==> src/rtl/jesd_rx_pkg.sv <==
// Shared types and sizing helpers for the JESD204B receive sync controller.
package jesd_rx_pkg;

    typedef enum logic [1:0] {
        ALIGN     = 2'd0,
        CGS       = 2'd1,
        SYNC_WAIT = 2'd2,
        DATA      = 2'd3
    } jesd_state_e;

    // LMFC phase counter width; a single-cycle LMFC still needs one bit.
    function automatic int lmfc_cnt_width(input int period);
        return (period <= 1) ? 1 : $clog2(period);
    endfunction

    // Minimum-low counter must be able to hold the value LMFC_PERIOD itself.
    function automatic int min_low_width(input int period);
        return (period <= 1) ? 1 : $clog2(period + 1);
    endfunction

endpackage

==> src/rtl/jesd_rx_sync_ctrl_sysref_capture.sv <==
// SYSREF capture: two-flop synchronizer, history flop and registered rising-edge pulse.
module sysref_capture (
    input  logic clk_i,
    input  logic rst_n_i,
    input  logic sysref_i,
    output logic rise_o
);

    logic s1;
    logic s2;
    logic s3;

    always_ff @(posedge clk_i or negedge rst_n_i) begin
        if (!rst_n_i) begin
            s1     <= 1'b0;
            s2     <= 1'b0;
            s3     <= 1'b0;
            rise_o <= 1'b0;
        end else begin
            s1     <= sysref_i;
            s2     <= s1;
            s3     <= s2;
            rise_o <= s2 & ~s3;
        end
    end

endmodule

==> src/rtl/jesd_rx_sync_ctrl.sv <==
// JESD204B subclass-1 receive link controller: SYSREF/LMFC alignment and SYNC~ sequencing.
// Optional SYSREF phase checking is built when JESD_SYSREF_CHECK_EN is defined.
//
// state     | meaning
// ALIGN     | waiting for a SYSREF edge to align the LMFC, SYNC~ low
// CGS       | SYNC~ low, counting minimum low time, waiting for all lanes
// SYNC_WAIT | lanes synced, waiting for the LMFC boundary to release SYNC~
// DATA      | SYNC~ released, link carrying data
module jesd_rx_sync_ctrl
    import jesd_rx_pkg::*;
#(
    parameter int  L           = 4,
    parameter int  K_FRAMES    = 32,
    parameter int  F_OCTETS    = 2,
    parameter int  LMFC_PERIOD = K_FRAMES * F_OCTETS / 4,
    localparam int CW          = lmfc_cnt_width(LMFC_PERIOD)
) (
    input  logic          clk_i,
    input  logic          rst_n_i,
    input  logic          sysref_i,
    input  logic          sysref_arm_i,
    input  logic [L-1:0]  cgs_done_i,
    input  logic          resync_req_i,
    output logic          sync_n_o,
    output logic          lmfc_o,
    output logic [CW-1:0] lmfc_cnt_o,
    output logic          sysref_aligned_o,
    output logic          sysref_err_o,
    output logic [1:0]    state_o
);

    localparam int            MW       = min_low_width(LMFC_PERIOD);
    localparam logic [CW-1:0] CNT_LAST = CW'(LMFC_PERIOD - 1);
    localparam logic [MW-1:0] ML_SAT   = MW'(LMFC_PERIOD);

    logic          rise;
    logic          realign;
    logic          at_last;
    logic          lanes_ok;
    logic          ml_sat;
    logic          ml_clr;
    logic          aligned_q;
    logic [CW-1:0] cnt_q;
    logic [CW-1:0] cnt_d;
    logic [MW-1:0] ml_q;
    jesd_state_e   state_q;
    jesd_state_e   state_d;

    sysref_capture u_sysref_capture (
        .clk_i    (clk_i),
        .rst_n_i  (rst_n_i),
        .sysref_i (sysref_i),
        .rise_o   (rise)
    );

    assign lanes_ok = &cgs_done_i;
    assign at_last  = (cnt_q == CNT_LAST);
    assign ml_sat   = (ml_q == ML_SAT);
    // An armed edge realigns even when already aligned.
    assign realign  = rise & (~aligned_q | sysref_arm_i);
    assign cnt_d    = (realign || at_last) ? '0 : cnt_q + CW'(1);

    always_comb begin
        state_d = state_q;
        ml_clr  = 1'b0;
        if (sysref_arm_i) begin
            state_d = realign ? CGS : ALIGN;
            ml_clr  = 1'b1;
        end else begin
            case (state_q)
                ALIGN: begin
                    if (realign) begin
                        state_d = CGS;
                        ml_clr  = 1'b1;
                    end
                end
                CGS: begin
                    if (resync_req_i) begin
                        ml_clr = 1'b1;
                    end else if (ml_sat && lanes_ok) begin
                        state_d = SYNC_WAIT;
                    end
                end
                SYNC_WAIT: begin
                    if (resync_req_i) begin
                        state_d = CGS;
                        ml_clr  = 1'b1;
                    end else if (!lanes_ok) begin
                        state_d = CGS;
                    end else if (at_last) begin
                        state_d = DATA;
                    end
                end
                DATA: begin
                    if (resync_req_i || !lanes_ok) begin
                        state_d = CGS;
                        ml_clr  = 1'b1;
                    end
                end
                default: begin
                    state_d = ALIGN;
                    ml_clr  = 1'b1;
                end
            endcase
        end
    end

    always_ff @(posedge clk_i or negedge rst_n_i) begin
        if (!rst_n_i) begin
            state_q   <= ALIGN;
            sync_n_o  <= 1'b0;
            cnt_q     <= '0;
            lmfc_o    <= 1'b1;
            aligned_q <= 1'b0;
            ml_q      <= '0;
        end else begin
            state_q  <= state_d;
            sync_n_o <= (state_d == DATA);
            cnt_q    <= cnt_d;
            lmfc_o   <= (cnt_d == '0);
            if (realign) begin
                aligned_q <= 1'b1;
            end else if (sysref_arm_i) begin
                aligned_q <= 1'b0;
            end
            if (ml_clr) begin
                ml_q <= '0;
            end else if (state_q == CGS && !ml_sat) begin
                ml_q <= ml_q + MW'(1);
            end
        end
    end

`ifdef JESD_SYSREF_CHECK_EN
    logic err_q;

    // Once aligned, a SYSREF edge is only legal in the last LMFC cycle.
    always_ff @(posedge clk_i or negedge rst_n_i) begin
        if (!rst_n_i) begin
            err_q <= 1'b0;
        end else if (sysref_arm_i) begin
            err_q <= 1'b0;
        end else if (rise && aligned_q && !at_last) begin
            err_q <= 1'b1;
        end
    end

    assign sysref_err_o = err_q;
`else
    assign sysref_err_o = 1'b0;
`endif

    assign lmfc_cnt_o       = cnt_q;
    assign sysref_aligned_o = aligned_q;
    assign state_o          = state_q;

endmodule

==> config.mk <==
export PLATFORM = asap7
export DESIGN_NAME = jesd_rx_sync_ctrl
export DESIGN_NICKNAME = d
export VERILOG_FILES = /design/src/rtl/jesd_rx_pkg.sv /design/src/rtl/jesd_rx_sync_ctrl_sysref_capture.sv /design/src/rtl/jesd_rx_sync_ctrl.sv
export SDC_FILE = /design/constraint.sdc
export NUM_CORES = 1
export LEC_CHECK = 0
export ABC_AREA = 1
export BUFFER_PORTS_ARGS = -buffer_cell BUFx2_ASAP7_75t_R
export CAP_MARGIN = 20
export CORE_MARGIN = 1.2
export CORE_UTILIZATION = 34
export CORNER = WC
export DETAILED_ROUTE_END_ITERATION = 7
export SLEW_MARGIN = 20
export SYNTH_ARGS = -nofsm -noshare
export SYNTH_HDL_FRONTEND = slang
export SYNTH_SLANG_ARGS = --single-unit
==> constraint.sdc <==
# times in ps, capacitances in fF
create_clock -name clk_i -period 330 [get_ports clk_i]
set_input_delay 82.5 -clock clk_i [delete_from_list [all_inputs] [get_ports clk_i]]
set_output_delay 82.5 -clock clk_i [all_outputs]
set_load 10 [all_outputs]
==> results of run 1 <==
cells in the mapped netlist, types with 2 or more instances:
library cell             count  area, um2
INVx2_ASAP7_75t_R            2      0.117
AOI21x1_ASAP7_75t_R          5      0.583
DFFASRHQNx1_ASAP7_75t_R     18       6.82
NAND3x1_ASAP7_75t_R          3      0.481
AND3x1_ASAP7_75t_R           4      0.350
INVx1_ASAP7_75t_R           20      0.875
NAND2x1_ASAP7_75t_R          7      0.612
NAND2x2_ASAP7_75t_R          4      0.583
NOR2x2_ASAP7_75t_R           3      0.437
OAI21x1_ASAP7_75t_R          7      0.816
INVx3_ASAP7_75t_R            2      0.146
NOR2x1_ASAP7_75t_R           6      0.525
AO21x1_ASAP7_75t_R           2      0.175
NOR3x2_ASAP7_75t_R           2      0.583
AND2x2_ASAP7_75t_R           6      0.525
metal layers:
layer	vias to the layer above	wire length [um]	GRT usage, %	part of all wire [%]
M1	389	-	-	-
M2	528	83	7.51	36
M3	33	115	8.21	50
M4	12	20	1.50	8.6
M5	0	12	1.73	5.2
M6	0	0	0	0
M7	-	0	0	0
registers in the layout, indices dropped and copies added, names as in the netlist:
signal	cells
u_sysref_capture.s2	1
sync_n_o	1
state_o	2
u_sysref_capture.s3	1
lmfc_o	1
u_sysref_capture.rise_o	1
ml_q	5
sysref_aligned_o	1
u_sysref_capture.s1	1
lmfc_cnt_o	4
cells by family (layout without fill, tap and decap cells):
group           after synthesis  after routing
compound gates               14             14
xor+xnor                      1              1
buf+inv                      27             65
flops                        18             18
other cells                   2             19
simple gates                 39             39
layout make-up:
class                           instances  area share, %
Tie cell                               19           3.97
Sequential cell                        18           32.6
Timing Repair Buffer                   36           17.2
Tap cell                               48           6.68
Multi-Input combinational cell         54           31.5
Inverter                               25           6.19
Clock buffer                            4           1.88
where the power goes:
part           internal, W   total, W  switching, W  leakage, nW
logic            0.0000293  0.0000703     0.0000408          179
registers        0.0000440  0.0000481    0.00000411         38.9
clock network    0.0000153  0.0000311     0.0000158         6.13
total            0.0000885   0.000150     0.0000608          224
worst max-delay path, delay by kind of cell, from the launching register on:
family / cells / cell delay, ps
buffers and inverters: 3 / 82
flip-flops: 1 / 104
cells in the final DEF (no fill, tap or decap), drive strengths merged, types with 3 or more instances in the layout:
master / n
DFFASRHQN: 18
TIEHI: 18
NOR2: 9
NAND3: 4
INV: 25
BUF: 40
AOI21: 5
NOR3: 3
AND2: 6
OAI21: 7
AND3: 5
NAND2: 11
metrics by stage:
| stage | instance area (um2) | setup slack [ps] | hold WS, ps |
|---|---|---|---|
| final | 21.0 | -6.00 | 8.19 |
| after global routing | 21.0 | -17.9 | 1.69 |
| after CTS | 20.4 | -8.13 | 5.92 |
| after detailed placement | 18.6 | 7.94 | 68.1 |
| after global placement | 18.6 | 13.8 | 67.8 |
| after floorplan | 15.7 | -43.8 | 39.7 |
path summary, 6_finish.rpt:
check | slack, ps | end | cells past startpoint
worst min-delay path | 8 | u_sysref_capture.s1 | 1
worst max register to register | -4 | ml_q[0] | 7
worst max-delay path | -6 | state_o[0] | 3
max in group asynchronous | 244 | lmfc_o | 1
worst min register to register | 67 | u_sysref_capture.s2 | 1
min in group asynchronous | 20 | lmfc_cnt_o[2] | 1
timing repair:
action | in CTS | in global routing
setup endpoints to repair | 7 | 17
pin swaps | 5 | 10
hold buffers | 0 | 0
setup buffers | 10 | 5
gates resized for setup | 24 | 8
==> impl_results.md, run 1 <==
- Number of buffers inserted during clock tree synthesis: 3
- Clk Latency, worst-skew pair: 67 ps
- Vias in the first global route: 965
- I/O Buffers: 17
- Floorplan Core Area: roughly 43 um2
- Outcome: finished, violations left
- Ports: 19
- Sum of negative setup slack: -23.6 ps
- Placer congestion estimate: 0.484
- Initial DRT Pass Iterations: 2
- Hold Fails Final Rpt: 0
- Clock buffer depth: 2
- Y dimension of the die: 9.04 um
- Count of placed standard cells including taps: 186
- Number of violations reported at the end of detailed-routing iteration 0: 11
- Number of distinct library cells after synthesis: 25
- CTS H-Tree Depth: 1
- Post-Route Utilization: 49.1%
- Cell area after synthesis: 15.0 um2
- Max-cap violations: 0
- Count of nets after finishing: 166
- Source of the worst hold timing path: sysref_i
- ANT cells: 0
- Compound-cell area share of the yosys netlist: 10.5%
- Initial core utilization: between 30% and 40%
- Area delta synth->final: 39.6%
- Fraction of synthesized cell area in xor and xnor cells: 1.07%
- Routed wirelength normalized by instance count: 1.14 um
- Number of max-slew violations in the final report: 0
- Area of the multi-input gates: between 6 and 7 um2
- Pin count of the biggest net entering global routing: 19
- Clock tree from TritonCTS: built
- Antenna Violating Nets Remaining: 0
- Nature of the critical path endpoint: primary output
- Min Clock Period, post-route: 336 ps
- Fillers: 207
- Timing startpoint of the critical path: state_o[0]
- Synthesized flop and latch total: 18
- Seq/Total Area, Yosys: 45.5%
- Final critical-path setup slack: -6.00 ps
- Worst VDD drop: around 1700 uV
- Simple-gate share of the synthesized area: 31.8%
- Root buf cell: BUFx2_ASAP7_75t_R
- DRC violations left: 0
- Worst slew pin tran: 121 ps
- Post-synthesis share of cell area spent on full adders, half adders and majority gates: 0%
- Static Leak: ~220 nW
- Sum of net half-perimeters after detailed placement: 188 um
- Critical Path Fanout Max: 2
- Remaining global-route overflow: 0
- Fraction of the cycle the final worst path needs: 102%
- Min-Delay Path Class: input pin to flip-flop
- Predominant post-synthesis flop cell: DFFASRHQNx1_ASAP7_75t_R
- Combinational family with the most area after synthesis: simple AND/OR/NAND/NOR gates
- Post-detailed-route via-to-cell ratio: 4.72
- Sink Count: 18
- Mean post-synth cell area: 0.149 um2
- Setup repair after global routing missed its margin: true
- Violations in the final reports: negative setup slack
- Sequence of cells on the critical path: BUFx3, INVx2, BUFx6f
- Gate count of the mapped netlist: 101
- Largest incremental delay on the critical path: 104 ps
- Data required time at the worst endpoint: 248 ps
- Die X: about 9 um
- Clock skew after layout: a little under 6 ps
- Type of element launching the critical path: flip-flop
- Total wire length: 232 um
- Number of core rows: 24
- Post-synthesis async set-or-reset flop share: 100%
- Areal power density over the cells: 7140 nW/um2
- Overall routing resource usage: 3.90%
- Worst EP arrival: 254 ps
- Final Instance Count excl. Fillers: between 200 and 250
- Clock transition at the register clock pins on the worst setup and hold paths after CTS: 50 ps
- Global-route wire length before repair: between 400 and 500 um
- Slew Limit Headroom: 62.3%
- Worst-path cell with the longest stage delay: DFFASRHQNx1_ASAP7_75t_R
- Type of the worst setup path: flip-flop to primary output
- Die area: 81.8 um2
- Setup violations, final: 6
- Power consumption: 0.000150 W
- Share of layout cells above drive strength 1: 42.9%
- Yosys warns: 1
- Area taken by flip-flops and latches: about 6.8 um2
- Critical register-to-register path startpoint: state_o[1]
- Via count: around 960
- Achievable clock frequency: 2.98 GHz
Power figures use the tool's default switching activity.
==> inputs of run 2 (changes only) <==
--- a/config.mk
+++ b/config.mk
@@ -6,7 +6,7 @@
 export NUM_CORES = 1
 export LEC_CHECK = 0
 export ABC_AREA = 1
-export BUFFER_PORTS_ARGS = -buffer_cell BUFx2_ASAP7_75t_R
+export BUFFER_PORTS_ARGS = -buffer_cell BUFx4_ASAP7_75t_R
 export CAP_MARGIN = 20
 export CORE_MARGIN = 1.2
 export CORE_UTILIZATION = 34
==> impl_results.md, run 2 (synthesis results as in run 1) <==
- Outcome: finished, violations left
- Violations in the final reports: negative setup slack
- Post-Route Utilization: 49.9% (+0.79 points)
- Pin count of the biggest net entering global routing: 19 (unchanged)
- Max reg flops: 5 (unchanged)
- Number of buffers inserted during clock tree synthesis: 3 (unchanged)
- Nature of the critical path endpoint: primary output
- Fraction of the cycle the final worst path needs: 102% (+0.17 points)
- Achievable clock frequency: 2.97 GHz (-0.17%)
- Area taken by flip-flops and latches: 6.82 um2 (unchanged)
- Count of placed standard cells including taps: 185 (-0.54%)
- Setup repair after global routing missed its margin: true
- Placer congestion estimate: 0.483 (-0.19%)
- Timing startpoint of the critical path: state_o[1]
- Worst slew pin tran: 94.7 ps (-25.9 ps)
- Number of core rows: 24 (unchanged)
- Initial DRT Pass Iterations: 4 (+2)
- Share of layout cells above drive strength 1: 43.9% (+0.92 points)
- Most frequent cells in the layout: 18 x DFFASRHQNx1_ASAP7_75t_R, 18 x TIEHIx1_ASAP7_75t_R, 17 x INVx1_ASAP7_75t_R, 15 x BUFx2_ASAP7_75t_R, 10 x BUFx4_ASAP7_75t_R
- Static Leak: 232 nW (+3.5%)
- Data required time at the worst endpoint: 248 ps (about the same)
- CTS Hold Buffers Added: 0 (unchanged)
- Hold Fails Final Rpt: 0 (unchanged)
- Post-detailed-route via-to-cell ratio: 4.77 (+1.1%)
- Routed wirelength normalized by instance count: 1.13 um (-0.37%)
- Type of element launching the critical path: flip-flop
- Number of violations reported at the end of detailed-routing iteration 0: 6 (-5)
- Final Instance Count excl. Fillers: 203 (-0.49%)
- Number of max-slew violations in the final report: 0 (unchanged)
- Worst Hold Slack: 13.8 ps (+5.61 ps)
- Sink Count: 18 (unchanged)
- Remaining global-route overflow: 0 (unchanged)
- Initial core utilization: 35.1% (unchanged)
- Worst VDD drop: 1590 uV (-8.1%)
- Sum of net half-perimeters after detailed placement: 188 um (-0.32%)
- I/O Buffers: 17 (unchanged)
- Min-Delay Path Class: input pin to asynchronous set/reset pin
- Type of the worst setup path: flip-flop to primary output
- Post-Place Worst Slack: 8.27 ps (+0.331 ps)
- Count of nets after finishing: 165 (-0.60%)
- Ports: 19 (unchanged)
- Area of the multi-input gates: 6.62 um2 (+0.22%)
- Area delta synth->final: 41.9%
- Fillers: 240 (+16%)
- Total wire length: 230 um (-0.86%)
- DRC violations left: 0 (unchanged)
- Overall routing resource usage: 3.92% (+0.020 points)
- ANT cells: 0 (unchanged)
- Critical register-to-register path startpoint: state_o[1]
- Floorplan Core Area: 42.7 um2 (unchanged)
- Antenna Violating Nets Remaining: 0 (unchanged)
- Die area: 81.8 um2 (unchanged)
- Global-route wire length before repair: 400 um (-0.25%)
- Areal power density over the cells: 7100 nW/um2 (-0.46%)
- Max-cap violations: 0 (unchanged)
- Min Clock Period, post-route: 337 ps (+0.570 ps)
- Clk Latency, worst-skew pair: 67 ps (about the same)
- Register bank with the most flops: ml_q
- Root buf cell: BUFx2_ASAP7_75t_R
- Die X: 9.04 um (unchanged)
- Clock tree from TritonCTS: built
- Y dimension of the die: 9.04 um (unchanged)
- Clock transition at the register clock pins on the worst setup and hold paths after CTS: 52 ps (+2 ps)
- Clock skew after layout: 7.54 ps (+1.64 ps)
- Worst EP arrival: 254 ps (about the same)
- Critical Path Fanout Max: 4 (+2)
- Final critical-path setup slack: -6.57 ps (-0.570 ps)
- Clock buffer depth: 2 (unchanged)
- CTS H-Tree Depth: 1 (unchanged)
- Slew Limit Headroom: 70.4% (+8.1 points)
- Via count: 968 (+0.62%)
- Setup violations, final: 5 (-1)
- Vias in the first global route: 974 (+0.93%)
## run 2: changes by cell type in the layout (fill, tap and decap cells not counted), sizes merged
cell,before,now
BUF,40,39
## run 2: cell type report
| cell class | count | area share (%) |
|---|---|---|
| flip-flops and latches | 18 | 32.1 |
| inverters | 25 | 6.16 |
| well taps | 48 | 6.58 |
| repair buffers | 35 | 18.4 |
| tie cells | 19 | 3.90 |
| clock buffers | 4 | 1.85 |
| multi-input cells | 54 | 31.1 |
## run 2: repair_timing
action                                  4_1_cts  5_1_grt
cloned                                        0        0
pin swaps                                     6        7
setup buffers                                 9        5
resized for setup                            19        5
endpoints found under the setup margin        7       15
## run 2: final timing paths
path	end	slack, ps	cells past startpoint
setup / recovery	state_o[1]	-7	3
hold / removal	sysref_aligned_o	14	1
setup reg to reg	ml_q[2]	-4	6
hold reg to reg	u_sysref_capture.s2	67	1
max in group asynchronous	lmfc_o	265	1
min in group clk_i	u_sysref_capture.s1	21	1
## run 2: where the power goes
part | switching (W) | total (W) | internal, W
sequential | 0.00000412 | 0.0000481 | 0.0000440
combinational | 0.0000422 | 0.0000720 | 0.0000296
clock | 0.0000158 | 0.0000311 | 0.0000153
## run 2: routing by layer
| metal | vias up | GRT usage, % | wire, um | part of all wire [%] |
|---|---|---|---|---|
| M7 | - | 0 | 0 | 0 |
| M6 | 0 | 0 | 0 | 0 |
| M5 | 0 | 1.78 | 11 | 4.8 |
| M4 | 13 | 1.35 | 11 | 4.8 |
| M3 | 27 | 8.17 | 118 | 51 |
| M2 | 541 | 7.76 | 89 | 39 |
| M1 | 387 | - | - | - |
## run 2: worst max-delay path: stages (launching register included)
cell and delay [ps]:
DFFASRHQNx1_ASAP7_75t_R 103, BUFx6f_ASAP7_75t_R 38, INVx6_ASAP7_75t_R 15, BUFx12f_ASAP7_75t_R 29
## run 2: per-stage QoR
| stage | TNS, ps | instance area [um2] | total power [W] |
|---|---|---|---|
| after floorplan | -94.6 | 15.7 | 0.0000919 |
| after global placement | 0 | 19.0 | 0.000105 |
| after detailed placement | 0 | 19.0 | 0.000106 |
| after CTS | -30.4 | 20.7 | 0.000145 |
| after global routing | -118 | 21.3 | 0.000158 |
| final | -17.7 | 21.3 | 0.000151 |
==> inputs of run 3 (changes only) <==
--- a/config.mk
+++ b/config.mk
@@ -9,7 +9,7 @@
 export BUFFER_PORTS_ARGS = -buffer_cell BUFx4_ASAP7_75t_R
 export CAP_MARGIN = 20
 export CORE_MARGIN = 1.2
-export CORE_UTILIZATION = 34
+export CORE_UTILIZATION = 41
 export CORNER = WC
 export DETAILED_ROUTE_END_ITERATION = 7
 export SLEW_MARGIN = 20
==> impl_results.md, run 3 (synthesis results as in run 1) <==
- Data required time at the worst endpoint: 248 ps (about the same)
- Most frequent cells in the layout: 18 x DFFASRHQNx1_ASAP7_75t_R, 18 x TIEHIx1_ASAP7_75t_R, 17 x INVx1_ASAP7_75t_R, 16 x BUFx2_ASAP7_75t_R, 10 x BUFx4_ASAP7_75t_R
- Number of violations reported at the end of detailed-routing iteration 0: 9 (+3)
- Clock transition at the register clock pins on the worst setup and hold paths after CTS: 47 ps (-5 ps)
- Hold Fails Final Rpt: 0 (unchanged)
- Worst VDD drop: 1720 uV (+8.6%)
- I/O Buffers: 17 (unchanged)
- Clock skew after layout: 5.04 ps (-2.50 ps)
- Worst slew pin tran: 89.5 ps (-5.25 ps)
- Y dimension of the die: 8.45 um (-6.6%)
- Static Leak: 229 nW (-1.3%)
- Final Instance Count excl. Fillers: 197 (-3.0%)
- Antenna Violating Nets Remaining: 0 (unchanged)
- Floorplan Core Area: 34.0 um2 (-20%)
- Initial DRT Pass Iterations: 2 (-2)
- Sequence of cells on the critical path: BUFx6f, INVx6, BUFx12f
- Outcome: finished, violations left
- Max reg flops: 5 (unchanged)
- Sum of net half-perimeters after detailed placement: 183 um (-2.7%)
- Slew Limit Headroom: 72.0% (+1.6 points)
- Number of max-slew violations in the final report: 0 (unchanged)
- Initial core utilization: 44.1% (+9.0 points)
- Type of element launching the critical path: flip-flop
- Routed wirelength normalized by instance count: 1.16 um (+2.1%)
- Pin count of the biggest net entering global routing: 19 (unchanged)
- FF-to-FF setup slack: -2 ps (+2 ps)
- Final critical-path setup slack: -4.17 ps (+2.41 ps)
- Remaining global-route overflow: 0 (unchanged)
- Placer congestion estimate: 0.500 (+3.4%)
- CTS Hold Buffers Added: 0 (unchanged)
- Post-detailed-route via-to-cell ratio: 4.79 (+0.38%)
- Number of buffers inserted during clock tree synthesis: 3 (unchanged)
- Max-cap violations: 0 (unchanged)
- Clock buffer depth: 2 (unchanged)
- Setup repair after global routing missed its margin: true
- Die X: 8.45 um (-6.6%)
- Type of the worst setup path: flip-flop to primary output
- Post-Route Utilization: 61.5% (+12 points)
- Achievable clock frequency: 2.99 GHz (+0.72%)
- Vias in the first global route: 923 (-5.2%)
- Register bank with the most flops: ml_q
- Number of core rows: 21 (-13%)
- Share of layout cells above drive strength 1: 42.6% (-1.3 points)
- Largest incremental delay on the critical path: 101 ps (-2 ps)
- ANT cells: 0 (unchanged)
- Nature of the critical path endpoint: primary output
- Min-Delay Path Class: input pin to asynchronous set/reset pin
- Count of placed standard cells including taps: 181 (-2.2%)
- Critical Path Fanout Max: 3 (-1)
- Areal power density over the cells: 7000 nW/um2 (-1.4%)
- Min Clock Period, post-route: 334 ps (-2.41 ps)
- Area delta synth->final: 39.3%
- Sink Count: 18 (unchanged)
- Via count: 943 (-2.6%)
- Clk Latency, worst-skew pair: 65 ps (-2 ps)
- Global-route wire length before repair: 397 um (-0.75%)
- Violations in the final reports: negative setup slack
- Fraction of the cycle the final worst path needs: 101% (-0.73 points)
- Clock tree from TritonCTS: built
- Total wire length: 228 um (-0.87%)
- Ports: 19 (unchanged)
- Root buf cell: BUFx2_ASAP7_75t_R
- Worst-path cell with the longest stage delay: DFFASRHQNx1_ASAP7_75t_R
- Count of nets after finishing: 165 (unchanged)
- Worst EP arrival: 252 ps (-2 ps)
- Overall routing resource usage: 4.54% (+0.63 points)
- CTS H-Tree Depth: 1 (unchanged)
- DRC violations left: 0 (unchanged)
- Die area: 71.4 um2 (-13%)
- Setup violations, final: 4 (-1)
[run 3: through the flow]
stage	TNS [ps]	setup WS, ps	cell area, um2	hold slack [ps]	total power [W]
final	-10.0	-4.17	20.9	16.5	0.000146
after floorplan	-94.6	-43.8	15.7	39.7	0.0000919
after global routing	-88.2	-15.3	20.9	11.9	0.000152
after CTS	-26.7	-6.03	20.3	15.9	0.000141
after global placement	0	14.0	18.9	68.9	0.000105
after detailed placement	0	11.3	18.9	71.6	0.000105
[run 3: layout make-up]
type,instances,area [um2]
flip-flops and latches,18,6.82
inverters,25,1.30
tie cells,19,0.831
well taps,42,1.22
repair buffers,35,3.72
fillers,173,13.1
clock buffers,4,0.394
multi-input cells,54,6.60
[run 3: critical path: cells and delay by family, from the launching register on]
| family | cells | cell delay, ps |
|---|---|---|
| buffers and inverters | 3 | 82 |
| DFF | 1 | 101 |
[run 3: repair_timing]
action,4_1_cts,5_1_grt
pin swaps,4,10
gates resized for setup,15,11
cloned,0,0
endpoints found under the setup margin,7,15
setup buffers,9,4
[run 3: per-layer routing]
metal	up-vias	global-route usage (%)	share of wire, %	wire length (um)
M3	38	8.03	45	103
M1	387	-	-	-
M7	-	0	0	0
M6	0	0	0	0
M5	0	1.80	3.5	8
M4	10	2.03	7.9	18
M2	508	10.7	43	98
[run 3: power by group]
| part | internal [W] | switching (W) | total (W) | leakage, nW |
|---|---|---|---|---|
| combinational | 0.0000274 | 0.0000402 | 0.0000678 | 184 |
| clock | 0.0000153 | 0.0000149 | 0.0000302 | 6.13 |
| sequential | 0.0000440 | 0.00000425 | 0.0000483 | 38.9 |
| total | 0.0000866 | 0.0000594 | 0.000146 | 229 |
[run 3: final timing paths]
check                               startpoint                  end  depth (start not counted)
setup / recovery                    state_o[1]           state_o[1]                          3
hold / removal                         rst_n_i              ml_q[2]                          1
setup reg to reg                    state_o[1]              ml_q[2]                          7
hold reg to reg            u_sysref_capture.s1  u_sysref_capture.s2                          1
max in group asynchronous              rst_n_i               lmfc_o                          1
min in group clk_i                    sysref_i  u_sysref_capture.s1                          1
